**config.mk**
```make
export PLATFORM = ihp-sg13g2
export DESIGN_NAME = seg_disp_sched
export DESIGN_NICKNAME = d
export VERILOG_FILES = /design/src/rtl/seg_disp_sched_pkg.sv /design/src/rtl/seg_disp_sched_rr_pick.sv /design/src/rtl/seg_disp_sched.sv
export SDC_FILE = /design/constraint.sdc
export NUM_CORES = 1
export LEC_CHECK = 0
export BUFFER_PORTS_ARGS = -buffer_cell sg13g2_buf_4
export CAP_MARGIN = 20
export CORE_MARGIN = 22
export CORE_UTILIZATION = 49
export CTS_CLUSTER_DIAMETER = 120
export DETAILED_ROUTE_END_ITERATION = 12
export GPL_TIMING_DRIVEN = 1
export PLACE_DENSITY = 0.74
export SLEW_MARGIN = 10
export SYNTH_ARGS = -nofsm -noshare
export SYNTH_HDL_FRONTEND = slang
export SYNTH_HIERARCHICAL = 1
export SYNTH_SLANG_ARGS = --single-unit
export TNS_END_PERCENT = 10
```
**constraint.sdc**
```tcl
create_clock -name clk -period 6.02 [get_ports clk]
set_input_delay 0.602 -clock clk [delete_from_list [all_inputs] [get_ports clk]]
set_output_delay 0.602 -clock clk [all_outputs]
set_load 0.01 [all_outputs]
```
**src/rtl/seg_disp_sched_pkg.sv**
```systemverilog
// Shared types and constants for the seven-segment display scheduler.
// Latency: none (types and constants only).
// Backpressure: none.
package seg_disp_sched_pkg;

  typedef enum logic [1:0] {
    ST_IDLE  = 2'd0,
    ST_SHOW  = 2'd1,
    ST_ALERT = 2'd2
  } state_t;

  // Value parked on the display bus whenever nothing is being shown.
  localparam logic [15:0] BLANK = 16'h0000;

endpackage

```
**src/rtl/seg_disp_sched_rr_pick.sv**
```systemverilog
// Round-robin priority picker: first asserted req at ptr, ptr+1, ... wrapping mod N.
// Latency: purely combinational.
// Backpressure: none; valid=0 when req is all zero.
module seg_disp_sched_rr_pick #(
  parameter int N = 4,
  localparam int SRC_W = $clog2(N)
) (
  input  logic [N-1:0]     req,
  input  logic [SRC_W-1:0] ptr,
  output logic [SRC_W-1:0] winner,
  output logic             valid
);

  // Scan from farthest to nearest offset so the nearest requester is written last and wins.
  always_comb begin
    valid  = 1'b0;
    winner = '0;
    for (int k = N - 1; k >= 0; k--) begin
      if (req[(int'(ptr) + k) % N]) begin
        valid  = 1'b1;
        winner = SRC_W'((int'(ptr) + k) % N);
      end
    end
  end

endmodule

```
**src/rtl/seg_disp_sched.sv**
```systemverilog
// Time-slices the 4-digit display between N_SRC requesters round-robin, with alert preemption.
// Latency: 1 cycle from req/alert/data to registered grant and display outputs.
// Backpressure: none; a requester holds its req level and is served when the rotation reaches it.
module seg_disp_sched
  import seg_disp_sched_pkg::*;
#(
  parameter int N_SRC = 4,
  parameter int HOLD  = 50000000,
  parameter int CNT_W = 26,
  localparam int SRC_W = $clog2(N_SRC)
) (
  input  logic                  clk,
  input  logic                  rst,
  input  logic [N_SRC-1:0]      req,
  input  logic [16*N_SRC-1:0]   data,
  input  logic                  alert,
  input  logic [15:0]           alert_data,
  output logic [15:0]           disp_num,
  output logic                  disp_blank,
  output logic [N_SRC-1:0]      grant,
  output logic [SRC_W-1:0]      cur_src,
  output logic                  slot_done
);

  state_t             state, state_n;
  logic [CNT_W-1:0]   cnt, cnt_n;
  logic [SRC_W-1:0]   ptr, ptr_n;
  logic [15:0]        num_n;
  logic               blank_n, done_n;
  logic [N_SRC-1:0]   grant_n;
  logic [SRC_W-1:0]   src_n;

  logic [SRC_W-1:0]   next_src;
  logic [SRC_W-1:0]   pick_ptr;
  logic [SRC_W-1:0]   pick_idx;
  logic               pick_vld;
  logic               timeout;

  // When a slot ends, the rotation resumes just after the source that owned it.
  assign next_src = (cur_src == SRC_W'(N_SRC - 1)) ? '0 : cur_src + 1'b1;
  assign pick_ptr = (state == ST_SHOW) ? next_src : ptr;
  assign timeout  = (cnt == CNT_W'(HOLD - 1));

  seg_disp_sched_rr_pick #(.N(N_SRC)) u_pick (
    .req    (req),
    .ptr    (pick_ptr),
    .winner (pick_idx),
    .valid  (pick_vld)
  );

  // Next-state and next-output decode; alert overrides every state.
  always_comb begin
    state_n = state;
    cnt_n   = cnt;
    ptr_n   = ptr;
    num_n   = disp_num;
    blank_n = disp_blank;
    grant_n = grant;
    src_n   = cur_src;
    done_n  = 1'b0;
    if (alert) begin
      state_n = ST_ALERT;
      grant_n = '0;
      blank_n = 1'b0;
      num_n   = alert_data;
      cnt_n   = '0;
    end else begin
      case (state)
        ST_IDLE: begin
          if (pick_vld) begin
            state_n           = ST_SHOW;
            grant_n           = '0;
            grant_n[pick_idx] = 1'b1;
            src_n             = pick_idx;
            cnt_n             = '0;
            blank_n           = 1'b0;
            num_n             = data[16*int'(pick_idx) +: 16];
          end else begin
            grant_n = '0;
            blank_n = 1'b1;
            num_n   = BLANK;
          end
        end
        ST_SHOW: begin
          if (timeout || !req[cur_src]) begin
            // Timeout wins over a simultaneous req drop, so slot_done follows timeout only.
            done_n = timeout;
            ptr_n  = next_src;
            if (pick_vld) begin
              grant_n           = '0;
              grant_n[pick_idx] = 1'b1;
              src_n             = pick_idx;
              cnt_n             = '0;
              blank_n           = 1'b0;
              num_n             = data[16*int'(pick_idx) +: 16];
            end else begin
              state_n = ST_IDLE;
              grant_n = '0;
              blank_n = 1'b1;
              num_n   = BLANK;
              cnt_n   = '0;
            end
          end else begin
            cnt_n = cnt + 1'b1;
            num_n = data[16*int'(cur_src) +: 16];
          end
        end
        ST_ALERT: begin
          // Always pass through IDLE so arbitration restarts cleanly from ptr.
          state_n = ST_IDLE;
          grant_n = '0;
          blank_n = 1'b1;
          num_n   = BLANK;
          cnt_n   = '0;
        end
        default: begin
          state_n = ST_IDLE;
          grant_n = '0;
          blank_n = 1'b1;
          num_n   = BLANK;
          cnt_n   = '0;
        end
      endcase
    end
  end

  // State and registered outputs, cleared immediately by reset.
  always_ff @(posedge clk or posedge rst) begin
    if (rst) begin
      state      <= ST_IDLE;
      cnt        <= '0;
      ptr        <= '0;
      disp_num   <= BLANK;
      disp_blank <= 1'b1;
      grant      <= '0;
      cur_src    <= '0;
      slot_done  <= 1'b0;
    end else begin
      state      <= state_n;
      cnt        <= cnt_n;
      ptr        <= ptr_n;
      disp_num   <= num_n;
      disp_blank <= blank_n;
      grant      <= grant_n;
      cur_src    <= src_n;
      slot_done  <= done_n;
    end
  end

endmodule

```
# Yosys cells after proc, flatten, opt, wreduce, memory -nomap -nowiden
# Index checks and enable logic that the tools add are counted.
[word_totals] ff_bits=54 inputBits=87 output_inout_bits=24 elab_cells=96
[classes] n_addsub=5 magnitude_cmp=7 eq_ne=7 shift=2 mux=52 bitwise_logic=4 reduce_logical=11
[op_table] cell="variable part select 64 x 7 -> 16 bit" count=2
[op_table] cell="2-to-1 mux 26 bit" count=3
[op_table] cell="one-hot mux 26 bit (2 select lines)" count=1
[op_table] cell="2-to-1 mux 16 bit" count=3
[op_table] cell="one-hot mux 16 bit (2 select lines)" count=1
[op_table] cell="adder 26 x 1 -> 26 bit, second input constant" count=1
[op_table] cell="equality test 26 bit, second input constant" count=1
[op_table] cell="2-to-1 mux 2 bit" count=12
[op_table] cell="2-to-1 mux 1 bit" count=19
[op_table] cell="less-than comparator 3 x 4 -> 1 bit, second input constant" count=3
[op_table] cell="2-to-1 mux 4 bit" count=3
[op_table] cell="binary-select mux 1 bit (select 2 bit)" count=5
[op_table] cell="less-than comparator 2 x 3 -> 1 bit, second input constant" count=3
[op_table] cell="AND reduction 3 bit" count=3
[op_table] cell="one-hot mux 2 bit (2 select lines)" count=2
[op_table] cell="one-hot mux 4 bit (2 select lines)" count=1
[op_table] cell="inequality test 3 bit, second input constant" count=2
[op_table] cell="OR reduction 2 bit" count=3
[op_table] cell="adder 2 x 1 -> 2 bit, second input constant" count=2
[op_table] cell="adder 2 bit, second input constant" count=2
[op_table] cell="bitwise AND 1 bit, first input constant" count=3
[op_table] cell="inequality test 3 x 2 -> 1 bit, second input constant" count=1
[op_table] cell="demux 1 bit (select 2 bit)" count=1
[op_table] cell="equality test 2 x 1 -> 1 bit, second input constant" count=1
[op_table] cell="10 further kinds" count=10

# Depth between registers and ports, before layout
# Gate-level depths: netlist of run 1.
[logic_depth] word_depth=21 depth_mapped=13 ltp_nobuf=11

# By module
# Netlist of run 1, hierarchy kept.
[modules_own_cells] mod="seg_disp_sched" instances=1 cells_each=406 area_per_inst_um2=6990.7
[modules_own_cells] mod="seg_disp_sched_rr_pick" instances=1 cells_each=13 area_per_inst_um2=134.3

# Least setup slack after synthesis of run 1
# No wires, ideal clock.
[synth_path] kind="register to register" startpoint="register cur_src[1]" endpoint="register disp_num[10]" arrival_ns=1.949 t_required_ns=5.892 path_slack_ns=3.943 stages_incl_launch_ff=13 cell_sequence="dfrbpq_1 -> buf_4 -> buf_2 -> xor2_1 -> mux2_1 -> o21ai_1 -> a221oi_1 -> buf_1 -> buf_1 -> mux4_1 -> nor2b_1 -> o21ai_1 -> nand3_1"
[synth_between] elab_chain_len=16 word_cells_on_any_way=36
[synth_lines] item="start: declaration" line_no="seg_disp_sched.sv:21" source="output logic [SRC_W-1:0] cur_src,"
[synth_lines] item="start signal: assignment" line_no="seg_disp_sched.sv:145" source="cur_src <= src_n;"
[synth_lines] item="adder 2 x 1 -> 2 bit / equality test 2 bit (equally long branches)" line_no="seg_disp_sched.sv:40" source="assign next_src = (cur_src == SRC_W'(N_SRC - 1)) ? '0 : cur_src + 1'b1;"
[synth_lines] item="2-to-1 mux 2 bit (*)" line_no="seg_disp_sched.sv:40"
[synth_lines] item="2-to-1 mux 2 bit (*)" line_no="seg_disp_sched.sv:41" source="assign pick_ptr = (state == ST_SHOW) ? next_src : ptr;"
[synth_lines] item="via pick_ptr[1]" line_no="seg_disp_sched.sv:34" source="logic [SRC_W-1:0] pick_ptr;"
[synth_lines] item="adder 2 bit" line_no="seg_disp_sched_rr_pick.sv:19, seg_disp_sched_rr_pick.sv:21"
[synth_lines] item="binary-select mux 1 bit (select 2 bit)" line_no="seg_disp_sched_rr_pick.sv:19" source="if (req[(int'(ptr) + k) % N]) begin"
[synth_lines] item="2-to-1 mux 1 bit (implied by the code) (2 in series)" line_no="seg_disp_sched_rr_pick.sv:19"
[synth_lines] item="2-to-1 mux 2 bit (3 in series)" line_no="seg_disp_sched_rr_pick.sv:19"
[synth_lines] item="2-to-1 mux 2 bit (*)" line_no="seg_disp_sched_rr_pick.sv:19"
[synth_lines] item="via pick_idx[1]" line_no="seg_disp_sched.sv:35" source="logic [SRC_W-1:0] pick_idx;"
[synth_lines] item="variable part select 64 x 7 -> 16 bit (*)" line_no="seg_disp_sched.sv:77, seg_disp_sched.sv:95"
[synth_lines] item="2-to-1 mux 16 bit (*)" line_no="seg_disp_sched.sv:70, seg_disp_sched.sv:89"
[synth_lines] item="2-to-1 mux 16 bit" line_no="seg_disp_sched.sv:85" source="if (timeout || !req[cur_src]) begin"
[synth_lines] item="one-hot mux 16 bit (2 select lines) (*)" line_no="seg_disp_sched.sv:68" source="case (state)"
[synth_lines] item="2-to-1 mux 16 bit (*)" line_no="seg_disp_sched.sv:61" source="if (alert) begin"
[synth_lines] item="via num_n[10]" line_no="seg_disp_sched.sv:28" source="logic [15:0] num_n;"
[synth_lines] item="end signal: assignment" line_no="seg_disp_sched.sv:142" source="disp_num <= num_n;"
[synth_lines] item="end: declaration" line_no="seg_disp_sched.sv:18" source="output logic [15:0] disp_num,"
# The timed path passes the listed nets; every way through them passes the cells marked *. The select of a mux whose other input is x is not followed.
# A chain may end at the register's enable or synchronous reset.

# Worst setup path after layout of run 1
[layout_path] startpoint="register cur_src[1]" endpoint="register disp_num[15]"
# Same word-level chain as after synthesis.

==> flow_results.org, run 1 <==
** Floorplanning
- Horizontal die dimension :: around 160 um
- After floorplanning, the core was sized to cover 14,100 um2.
- The die covers about 27,000 um2.
- Placement row count :: 31
- Num tapcells :: 0
- Pin placement for this block handled between 100 and 150 I/O pins.
- Initial Util :: approximately 50%
- Die Y :: about 160 um

** Hold path
- In this run the worst hold path is classified as register to register.
- The worst hold path begins at grant[3].
- The worst hold path was traced through 2 stages.
- Hold path endpoint :: grant[3]

** STA
- Setup repair after global routing left no endpoint under its margin.
- Worst clock skew on the final layout :: a little under 0.005 ns
- The number of pins with negative max-slew slack in the final report is 0.
- The worst path needs 2.42 ns of the cycle, external delays included.
- Ratio of final minimum period to clock period :: about two fifths
- The max-fanout violation count was 0.
- The final number of hold-violating endpoints came to 0.
- For this run, the top clock speed supported by timing is 0.413 GHz.
- Setup violations remaining at the end of the flow were counted as 0.
- Final hold analysis gives a worst-case slack of ~0.31 ns.
- Worst Tran Pin Value :: slightly above 0.4 ns
- Max transition margin :: roughly 84%
- After routing, the total negative slack on setup checks comes to 0 ns.
- Setup slack after layout :: approximately 3.6 ns

** Final layout
- Post-route cell area :: 8750 um2
- Number of diodes :: 0
- After filler insertion, the fill cell instance count of the layout stands at around 710.
- From synthesis to final layout, the design area changed by 22.9%.
- Cells fill 62.0% of the core in the end.
- Cells with a size suffix above 1 make up between 20% and 30% of the layout.
- In the final design database the tool counted approximately 630 nets.

** Critical path
- Crit path kind :: register to register
- STA classifies the critical path startpoint as a register.
- In this run the worst setup path begins at cur_src[1].
- The startpoint identified for the worst register-to-register timing path is cur_src[1].
- Worst endpoint data arrival time :: ~2.5 ns
- The slowest stage of the critical path is the sg13g2_buf_1 cell.
- Minimum setup slack among reg-to-reg paths :: ~3.6 ns
- Critical register-to-register path endpoint :: disp_num[15]
- Traced cell by cell, the critical path runs through xor2_1, mux2_1, nand3b_1, o21ai_1, a221oi_1, buf_1, buf_1, mux4_1, nor2b_1, o21ai_1, nand3_1.
- For the worst setup path, the data required time is 6.12 ns.
- In this design, the stage delay of the slowest critical-path cell is about 0.38 ns.
- FF-to-FF path depth :: 11
- The worst setup path is captured at a register.
- CP max FO :: 8

** Place
- The wire-length estimate of the detail-placed layout is around 14,000 um.
- In this run the tool buffered the top-level ports with 110 buffer cells.
- Setup WS pre-CTS :: ~3.6 ns
- Post-placement cell area :: between 8000 and 9000 um2
- The congestion estimate from routability-driven global placement came to roughly 0.58.

** Clocking
- Number of buffers inserted by hold repair at cts :: 0
- CTS saw 54 sinks.
- Worst-case clock buffer depth :: 2
- Resize count post-CTS :: 0
- Buffer cell driving the clock tree root :: sg13g2_buf_4
- Clock-pin slew was measured on the worst setup and hold paths at about 0.05 ns.
- Clock tree synthesis inserted a total of 9 buffers.
- Clock latency on the worst-skew pair, taken at its later pin, is 0.23 ns.
- In this run the post-CTS setup repair buffer count came out at 0.
- H-tree levels :: 3
- TritonCTS built the clock tree.

** Synth
- Synthesized flop and latch total :: 54
- Yosys attributes the largest share of cell area to sg13g2_dfrbpq_1, sg13g2_mux4_1, sg13g2_nand3_1, sg13g2_nand2_1, sg13g2_o21ai_1.
- Per-instance average area after synthesis :: between 15 and 20 um2
- Netlist area before placement :: a little over 7000 um2
- Sequential cells were found to cover about 37% of the synthesized design area.
- For this run, the leading register cell type out of synthesis is sg13g2_dfrbpq_1.
- Multiplexer share of the synthesized area :: between 10% and 20%
- Number of instances in the synthesized netlist :: 419
- After Yosys synthesis, and, or, nand and nor cells account for between 20% and 30% of the synthesized area.
- After synthesis, the largest family of logic cells by area is simple AND/OR/NAND/NOR gates.
- The synthesized netlist contains 33 unique library cells.
- Summing the areas of all xor and xnor instances in the mapped netlist gives between 1 and 1.5% of the synthesized area.
- Cell accounting for the most synthesized area :: sg13g2_dfrbpq_1
- The number of nets in the synthesized netlist is a little over 500.
- Summing the areas of all compound-gate instances in the mapped netlist gives under 10% of the synthesized area.
- The share of synthesized area in the top cell type comes to a little under two fifths.
- Yosys printed 4 warnings.

** Detailed routing
- In the routed design, unresolved DRC markers number 0.
- After detailed routing, the number of vias per cell comes to approximately 6.7.
- In this run the remaining antenna-violating nets after routing total 0.
- For this block, the via count after detailed routing is 3,636.
- Violation count after the first detailed-routing iteration :: about 200
- DRT Wirelength :: 16,600 um
- Number of iterations in the first detailed-routing pass :: 4
- WL/cell :: 30.4 um

** Outcome
- Run status :: complete, no violations

** GRT
- Wire length of the first global-routing pass :: 25,100 um
- Pin count of the biggest net entering global routing :: 9
- Global route total overflow :: 0
- The number of antenna violations at the first check in global routing was 0.
- In the global route stage, overall resource usage came out at under 10%.
- Number of global-route vias before repair :: between 3,000 and 4,000

** Pwr
- Worst supply voltage drop on vdd :: roughly 4.3 mV
- Total power per unit cell area :: between 100 and 150 nW/um2
- The internal power of the cells totals about 0.00088 W.
- In this run the static leakage power is 396 nW.
- In this run, the combinational gates consume approximately two fifths of the power.
- Sequential share of power :: 48.5%
- In this run the power spent charging and discharging nets is around 0.00026 W.
- The clock network is responsible for a little under an eighth of the overall power.
- Switching Share :: about 23%

** Job
- Max-cap violation count :: 0
## through the flow
stage	std cells	total power, W
after detailed placement	535	0.00101
after CTS	546	0.00114
after global routing	546	0.00118
after global placement	535	0.00100
final	546	0.00114
after floorplan	419	0.000895
## synthesized netlist by cell type (all sizes together), types with 2 or more instances
cell    instances
a22oi           5
and4            3
nand2b          4
a221oi          2
and3            2
nand3          68
dfrbpq         54
and2            3
or2             2
a21oi           5
nor3           11
mux4           33
nand2          47
or4            10
buf            41
o21ai          29
inv            18
xnor2           5
nor4            8
nand3b          6
nor2           17
nor2b          18
mux2            5
nand4          21
## critical path, delay by kind of cell (launching register included)
family	cells	cell delay, ns
AO/OA/AOI/OAI	3	0.38
XOR/XNOR	1	0.15
buffers and inverters	2	0.65
flip-flops	1	0.34
multiplexers	2	0.53
AND/OR/NAND/NOR	3	0.25
## registers in the layout, summed over array words and instances, names as in the netlist
| name | count |
|---|---|
| cnt | 26 |
| cur_src | 2 |
| disp_blank | 1 |
| disp_num | 16 |
| grant | 4 |
| ptr | 2 |
| slot_done | 1 |
| state | 2 |
## power groups by stage
stage	combinational, W	sequential (W)	clock (W)
final	0.000452	0.000552	0.000133
after global placement	0.000445	0.000559	0
after CTS	0.000452	0.000552	0.000137
after global routing	0.000478	0.000554	0.000149
after floorplan	0.000342	0.000553	0
after detailed placement	0.000451	0.000559	0
## metal layers
metal   up-vias  wire length [um]  share of wire [%]  track usage (%)
Metal1     1876                 -                  -                -
Metal2     1651              9600                 58             22.7
Metal3      109              6460                 39             11.7
Metal4        0               562                3.4            0.240
Metal5        -                 0                  0                0
## cell families (layout without fill, tap and decap cells)
group	Yosys count	count (layout)
compound gates	41	41
buf+inv	59	186
mux	38	38
simple gates	221	221
flops	54	54
xor+xnor	6	6
## final cells by class
class	instances	area, um2	area share [%]
clock buffers	9	131	1.49
inverters	18	98.0	1.12
flip-flops and latches	54	2650	30.2
clock inverters	2	10.9	0.124
repair buffers	157	1940	22.1
multi-input cells	306	3930	44.9
## worst max path at each step
stage / slack, ns / to
2_1_floorplan: 3.94 / disp_num[10]
3_3_place_gp: 3.70 / disp_num[2]
3_5_place_dp: 3.60 / disp_num[15]
4_1_cts: 3.60 / disp_num[15]
5_1_grt: 3.41 / disp_num[15]
6_report: 3.60 / disp_num[15]
## cells in the final DEF (no fill, tap or decap), types with 3 or more instances in the layout
cell type | netlist | final
sg13g2_inv_1 | 18 | 20
sg13g2_dfrbpq_1 | 54 | 54
sg13g2_and4_1 | 3 | 3
sg13g2_nand4_1 | 21 | 21
sg13g2_nor3_1 | 11 | 11
sg13g2_buf_1 | 15 | 47
sg13g2_nand2b_1 | 4 | 4
sg13g2_mux4_1 | 33 | 33
sg13g2_and2_1 | 3 | 3
sg13g2_nor4_1 | 4 | 4
sg13g2_nor2b_1 | 18 | 18
sg13g2_xnor2_1 | 5 | 5
sg13g2_mux2_1 | 5 | 5
sg13g2_nor4_2 | 4 | 4
sg13g2_nor2_1 | 17 | 17
sg13g2_o21ai_1 | 29 | 29
sg13g2_a21oi_1 | 3 | 3
sg13g2_nand2_1 | 46 | 46
sg13g2_a22oi_1 | 5 | 5
sg13g2_or4_1 | 9 | 9
sg13g2_nand3b_1 | 6 | 6
sg13g2_buf_4 | 6 | 119
sg13g2_nand3_1 | 68 | 68
No activity file was read; power rests on OpenSTA's default activity.
==> inputs of run 2 (changes only) <==
--- a/config.mk
+++ b/config.mk
@@ -5,6 +5,7 @@
 export SDC_FILE = /design/constraint.sdc
 export NUM_CORES = 1
 export LEC_CHECK = 0
+export ABC_AREA = 1
 export BUFFER_PORTS_ARGS = -buffer_cell sg13g2_buf_4
 export CAP_MARGIN = 20
 export CORE_MARGIN = 22
@@ -12,7 +13,7 @@
 export CTS_CLUSTER_DIAMETER = 120
 export DETAILED_ROUTE_END_ITERATION = 12
 export GPL_TIMING_DRIVEN = 1
-export PLACE_DENSITY = 0.74
+export PLACE_DENSITY = 0.78
 export SLEW_MARGIN = 10
 export SYNTH_ARGS = -nofsm -noshare
 export SYNTH_HDL_FRONTEND = slang
==> constraint.sdc (replaced) <==
create_clock -name clk -period 2.1 [get_ports clk]
set_input_delay 0.21 -clock clk [delete_from_list [all_inputs] [get_ports clk]]
set_output_delay 0.21 -clock clk [all_outputs]
set_load 0.01 [all_outputs]
==> flow_results.org, run 2 <==
** Critical path
- Highest cell delay on the worst timing path :: around 0.27 ns
- Launching point of the worst reg2reg path :: cur_src[0]
- Element type at the critical path start :: register
- Together, buffers and inverters on the worst path number 2.
- Walking the worst path, the cells encountered are xor2_1, nand2_1, o21ai_1, xnor2_1, a21oi_1, o21ai_1, nand2_1, inv_1, buf_2, a22oi_1, nand2_1, nand3_1, nand2_1.
- Minimum setup slack among reg-to-reg paths :: approximately 0.18 ns
- Worst endpoint data arrival time :: 2.05 ns
- Critical-path top delay cell :: sg13g2_o21ai_1
- Counting stages on the worst path, the most repeated cell is sg13g2_nand2_1.
- Sort of element at the end of the critical path :: register
- The worst register-to-register path ends at disp_num[13].
- Data required, critical path :: 2.22 ns
- In this design, the largest share of critical-path delay is due to compound AO/OA/AOI/OAI gates.
- Crit path kind :: register to register
- CP max FO :: 8
- FF-to-FF path depth :: 13

** Clocking
- The clock tree synthesis step divided the H-tree into 3 levels.
- Number of buffers inserted by hold repair at cts :: 0
- Setup fix buffers added after clock tree synthesis :: 0
- Worst-Skew Late Latency :: about 0.23 ns
- Clock tree synthesis selected as its root buffer the cell sg13g2_buf_4.
- Resize count post-CTS :: 0
- Total CTS buffers :: 9
- CTS tree :: built
- After clock tree synthesis, the clock-pin slew on the worst setup and hold paths is 0.05 ns.
- Worst-case clock buffer depth :: 2
- Clock Sink Count :: 54

** Synth
- Synth warn :: 4
- The cell area that synthesis handed to floorplanning was roughly 6900 um2.
- After synthesis, the cell types taking the most area are sg13g2_dfrbpq_1, sg13g2_a22oi_1, sg13g2_nand2_1, sg13g2_nor2_1, sg13g2_nor3_1.
- Synthesis produced a netlist with a net count of roughly 600.
- Number of instances in the synthesized netlist :: slightly above 500
- Most frequent cell after synthesis :: sg13g2_nand2_1
- Synth cell types :: 28
- Commonest cells in the netlist :: sg13g2_nand2_1, sg13g2_dfrbpq_1, sg13g2_nor2_1
- In the synthesized netlist the dominant register cell turns out to be sg13g2_dfrbpq_1.
- Summed over all instances, the cell type with the most area after synthesis is sg13g2_dfrbpq_1.
- After synthesis the netlist holds a flip-flop and latch count of 54.
- Summing the sequential cell areas from Yosys gives 38.4% of the chip area.
- A synthesized cell averages between 10 and 15 um2.
- Share of Yosys cell area claimed by the top area cell type :: 38.4%

** Place
- Detailed placement finished with a half-perimeter wire length of ~14,000 um.
- Post-placement cell area :: between 8000 and 9000 um2
- Final weighted congestion in routability-driven placement :: around 0.63
- During placement, the flow inserted port buffers numbering 110.

** Hold path
- HP Start :: alert_data[13]
- Counting instances, the worst hold path has a depth of 3.
- The tightest min-delay check is of the input pin to register type.
- The worst hold path terminates at disp_num[13].

** STA
- After layout, the worst path uses 91.6% of the clock period.
- Counting I/O delays and the setup requirement, the final critical path takes 1.92 ns.
- Setup violations remaining at the end of the flow were counted as 0.
- The final number of hold-violating endpoints is 0.
- Worst Tran Pin Value :: about 0.35 ns
- Max transition margin :: a little under nine tenths
- The clock arrives with about 0.0054 ns of skew.
- FMAX :: 0.520 GHz
- Pins over their fanout limit :: 0
- Setup tns final :: 0 ns
- Pins Over Slew Limit :: 0
- Setup repair after global routing left no endpoint under its margin.

** Final layout
- Number of diodes :: 0
- Top reg by flops :: cnt
- Area grow syn2layout :: 25.4%
- The final layout contains between 700 and 800 nets.
- Of the cells placed in the final design, the portion with a size suffix greater than 1 is roughly 28%.
- Largest registers :: cnt (26), disp_num (16), grant (4)
- The finished cells cover 8630 um2.
- The register with the most flip-flops in the layout has 26 of them.
- Number of fillers in the final layout :: about 730
- Leaving out fill and tap cells, the most frequent cell in the layout is sg13g2_buf_4.
- Leaving out fill and tap cells, the most frequent cells in the layout are sg13g2_buf_4, sg13g2_nand2_1, sg13g2_dfrbpq_1.

** GRT
- Wire length of the first global-routing pass :: 27,000 um
- In the global route stage, overall resource usage came out at ~9.0%.
- Global route total overflow :: 0
- Entering global routing, the biggest net connects 9 pins.
- The number of antenna violations at the first check in global routing came to 0.
- The via count of the first global-routing pass is slightly above 4,000.

** Pwr
- Leak :: 384 nW
- The worst-case IR drop observed on VDD is slightly above 5 mV.
- Power spread over the standard cell area amounts to between 400 and 500 nW/um2.

** Detailed routing
- Via count of the routed design :: 4,101
- Number of iterations in the first detailed-routing pass :: 5
- The detail route stage leaves a number of antenna-violating nets equal to 0.
- Dividing the detail-routed wire length by the instance count gives roughly 27 um.
- The routed design has about 17,000 um of wire.
- Using the TritonRoute via totals, the vias-per-cell ratio works out to between 6 and 7.
- Violation count after the first detailed-routing iteration :: around 290
- After detailed routing, the number of remaining DRC violations is 0.

** Floorplanning
- Initial Util :: between 40 and 50%
- Die Y :: around 160 um
- Placement row count :: 31
- The floorplan step set the die width to between 150 and 200 um.
- Floorplan Core Area :: around 14,000 um2
- Ports placed on the boundary :: approximately 110
- The die covers between 20,000 and 30,000 um2.
- Num tapcells :: 0

** Outcome
- Run status :: complete, no violations

** Job
- Max-cap violations in this run came to 0.
[run 2: final cells by class]
| cell class | instances | area, um2 | area share (%) |
|---|---|---|---|
| Clock buffer | 9 | 131 | 1.51 |
| Clock inverter | 2 | 10.9 | 0.126 |
| Inverter | 48 | 279 | 3.24 |
| Multi-Input combinational cell | 375 | 3500 | 40.6 |
| Sequential cell | 54 | 2650 | 30.7 |
| Timing Repair Buffer | 163 | 2060 | 23.9 |
[run 2: worst reg2reg max path: stages, from the launching register on]
cell and delay [ns]:
sg13g2_dfrbpq_1 0.22, sg13g2_xor2_1 0.13, sg13g2_nand2_1 0.06, sg13g2_o21ai_1 0.13, sg13g2_xnor2_1 0.19, sg13g2_a21oi_1 0.10, sg13g2_o21ai_1 0.27, sg13g2_nand2_1 0.10
sg13g2_inv_1 0.12, sg13g2_buf_2 0.16, sg13g2_a22oi_1 0.10, sg13g2_nand2_1 0.06, sg13g2_nand3_1 0.09, sg13g2_nand2_1 0.05
[run 2: worst max path at each step]
stage,startpoint,endpoint,cells past startpoint
final,cur_src[0],disp_num[13],13
after detailed placement,state[0],disp_num[1],19
after global routing,cur_src[0],disp_num[12],16
after global placement,state[0],disp_num[1],19
after CTS,state[0],disp_num[1],19
after floorplan,cur_src[0],disp_num[11],15
[run 2: metal layers]
layer   GRT usage (%)  vias to the layer above  wire length, um
Metal1              -                     2069                -
Metal2           22.2                     1845             8680
Metal3           14.5                      185             7940
Metal4          0.209                        2              836
Metal5              0                        -                6
[run 2: kinds of logic (layout without fill, tap and decap cells)]
kind of cell    Yosys count  in the layout  share of synthesized area, %
compound gates          103            103                          14.9
xor+xnor                  4              4                         0.844
buf+inv                  82            222                          10.9
flops                    54             54                          38.4
simple gates            268            268                          34.9
[run 2: power breakdown]
group | internal, W | switching (W)
clock | 0.000161 | 0.000217
sequential | 0.00163 | 0.0000530
combinational | 0.000927 | 0.00121
[run 2: stage by stage]
| stage | std cells | util, % | total power [W] | worst slack (ns) | hold slack [ns] |
|---|---|---|---|---|---|
| 2_1_floorplan | 511 | - | 0.00300 | 0.134 | 0.265 |
| 3_3_place_gp | 640 | 61.2 | 0.00374 | 0.181 | 0.283 |
| 6_report | 651 | 62.4 | 0.00420 | 0.175 | 0.184 |
| 5_1_grt | 651 | 62.4 | 0.00443 | 0.0296 | 0.162 |
| 4_1_cts | 651 | 62.3 | 0.00417 | 0.0560 | 0.167 |
| 3_5_place_dp | 640 | 61.2 | 0.00379 | 0.0667 | 0.283 |
==> inputs of run 3 (changes only) <==
--- a/config.mk
+++ b/config.mk
@@ -13,7 +13,7 @@
 export CTS_CLUSTER_DIAMETER = 120
 export DETAILED_ROUTE_END_ITERATION = 12
 export GPL_TIMING_DRIVEN = 1
-export PLACE_DENSITY = 0.78
+export PLACE_DENSITY = 0.75
 export SLEW_MARGIN = 10
 export SYNTH_ARGS = -nofsm -noshare
 export SYNTH_HDL_FRONTEND = slang
==> constraint.sdc (replaced) <==
create_clock -name clk -period 2.08 [get_ports clk]
set_input_delay 0.208 -clock clk [delete_from_list [all_inputs] [get_ports clk]]
set_output_delay 0.208 -clock clk [all_outputs]
set_load 0.01 [all_outputs]
==> flow_results.org, run 3 (same netlist as run 2, synthesis figures left out) <==
** Final layout
- Number of flip-flops under the largest register name :: 26
- 0 antenna diodes ended up in the layout.
- The largest registers in the layout are cnt (26), disp_num (16), grant (4).
- Ranked by flip-flop count, first place goes to cnt.
- After filler insertion, the fill cell instance count of the layout stands at between 700 and 800.
- Share of post-route cells with drive strength above 1 :: 27.8%
- In the layout the commonest cells are sg13g2_buf_4, sg13g2_nand2_1, sg13g2_dfrbpq_1.
- Area grow syn2layout :: 24.1%
- Most common cell after layout, fill and taps aside :: sg13g2_buf_4
- Final #Nets :: ~740

** GRT
- All-layer global routing usage :: under 10%
- The via count of the first global-routing pass was between 4,000 and 5,000.
- Global route total overflow :: 0
- Wire length of the first global-routing pass :: 27,900 um
- Pin count of the biggest net entering global routing :: 9
- Antenna violations before repair :: 0

** Critical path
- The worst setup path is captured at a register.
- Cell repeated most along the worst path :: sg13g2_nor2_1
- Highest cell delay on the worst timing path :: between 0.2 and 0.25 ns
- Crit path kind :: register to register
- Element type at the critical path start :: register
- Data required, critical path :: 2.19 ns
- For this design, the slowest cell found on the critical path is sg13g2_dfrbpq_1.
- Cell-by-cell trace of the critical path :: nor2_2, nor2_1, a21oi_1, buf_2, inv_4, nand2_1, nand2_2, nand2_2, nor2_1, nor2_1, o21ai_1, buf_1, nor2_1, buf_2, a22oi_1, nand2_1, nand3_1, nand2_1
- Worst endpoint data arrival time :: ~2.0 ns
- In this run the worst path has a maximum fanout of 8.

** STA
- Setup violations remaining at the end of the flow were counted as 0.
- The final number of hold-violating endpoints is 0.
- Final critical delay including setup and external delays :: roughly 1.9 ns
- FMAX :: roughly 0.52 GHz
- Setup tns final :: 0 ns
- Worst Tran Pin Value :: just under 0.3 ns
- Worst clock skew on the final layout :: 0.0106 ns
- Measured against its own limit, the worst slew margin works out to roughly nine tenths.
- Pins over their fanout limit :: 0
- Dividing the final minimum period by the clock period gives between 90% and 100%.
- The number of pins with negative max-slew slack in the final report came to 0.
- Unrepaired setup endpoints after global routing :: no
- Hold slack :: between 0.08 and 0.09 ns

** Floorplanning
- The die covers about 26,000 um2.
- Horizontal die dimension :: roughly 160 um
- Ports placed on the boundary :: between 100 and 150
- Once the floorplan was initialized, standard cells occupied between 40% and 50% of the core.
- The die is 163 um tall.
- The core region is between 10,000 and 15,000 um2.
- Num tapcells :: 0
- Placement row count :: 31

** Outcome
- Run status :: complete, no violations

** Clocking
- The later pin in the worst-skew pair is clocked with a latency of about 0.24 ns.
- Worst-case clock buffer depth :: 2
- The number of hold buffers added after CTS was 0.
- Clock Sink Count :: 54
- Buffer cell driving the clock tree root :: sg13g2_buf_4
- The number of setup buffers added after CTS is 0.
- Clock-pin slew was measured on the worst setup and hold paths at ~0.06 ns.
- Counting the buffers created by CTS gives 9.
- H-tree levels :: 3
- CTS tree :: built

** Place
- Number of port buffers :: 110
- Final weighted congestion in routability-driven placement :: 0.632
- The HPWL after detailed placement is 14,600 um.

** Detailed routing
- DRT Wirelength :: around 18,000 um
- The detail route stage leaves a number of antenna-violating nets equal to 0.
- Residual DRC :: 0
- The detailed router finished its first iteration with 241 violations.
- WL/cell :: between 20 and 30 um
- The routed layout has 4,127 vias.
- Using the TritonRoute via totals, the vias-per-cell ratio works out to about 6.4.
- The first TritonRoute pass finished after 4 iterations.

** Pwr
- IR analysis of the VDD net gives a maximum drop of around 12 mV.
- Leak :: 382 nW
- In this run the power density over the cells is around 480 nW/um2.

** Job
- The tool flagged a number of max-cap violations equal to 0.

** Hold path
- The tightest min-delay check is of the input pin to register type.
## run 3: cell types whose count changed in the layout (fill, tap and decap cells not counted), sizes merged
cell and delta:
buf -3
## run 3: path summary, 6_finish.rpt
kind	from	to	slack (ns)	cells past startpoint
setup reg to reg	state[1]	disp_num[5]	0.17	18
hold / removal	alert	state[1]	0.08	1
max in group asynchronous	rst	cnt[4]	1.18	4
setup / recovery	state[1]	disp_num[5]	0.17	18
min in group asynchronous	rst	disp_num[9]	0.34	2
hold reg to reg	cnt[22]	cnt[22]	0.30	2
## run 3: where the power goes
group | switching (W) | total (W) | internal, W
clock | 0.000231 | 0.000394 | 0.000163
combinational | 0.00121 | 0.00202 | 0.000816
sequential | 0.0000559 | 0.00170 | 0.00164
## run 3: through the flow
| step | worst slack [ns] | power (W) | std cells | instance area, um2 | utilization [%] |
|---|---|---|---|---|---|
| finish | 0.174 | 0.00411 | 648 | 8550 | 61.8 |
| global route | 0.0154 | 0.00436 | 648 | 8550 | 61.8 |
| CTS | 0.00593 | 0.00404 | 648 | 8520 | 61.6 |
| detailed placement | 0.0318 | 0.00366 | 637 | 8380 | 60.6 |
| global placement | 0.131 | 0.00360 | 637 | 8380 | 60.6 |
| floorplan | 0.114 | 0.00303 | 511 | 6880 | - |
## run 3: area by class of cell
cell class                      count  area (um2)  share of cell area [%]
Multi-Input combinational cell    375        3490                    40.9
Sequential cell                    54        2650                    31.0
Timing Repair Buffer              160        1980                    23.2
Inverter                           48         279                    3.27
Clock buffer                        9         131                    1.53
Clock inverter                      2        10.9                   0.127
## run 3: what timing repair did
action                     4_1_cts  5_1_grt
setup endpoints to repair        0       24
hold endpoints to repair         0        0
resized for setup                0       10
## run 3: worst max-delay path: cells and delay by family (launching register included)
kind / cells / cell delay [ns]
simple gates: 11 / 0.82
buf+inv: 4 / 0.50
compound gates: 3 / 0.25
flops: 1 / 0.21
## run 3: per-layer routing
metal / part of all wire (%) / vias to the layer above / track usage (%) / wire [um]
Metal1: - / 2058 / - / -
Metal2: 50 / 1897 / 22.7 / 8900
Metal3: 46 / 172 / 14.9 / 8160
Metal4: 4.2 / 0 / 0.191 / 748
Metal5: 0 / - / 0 / 0
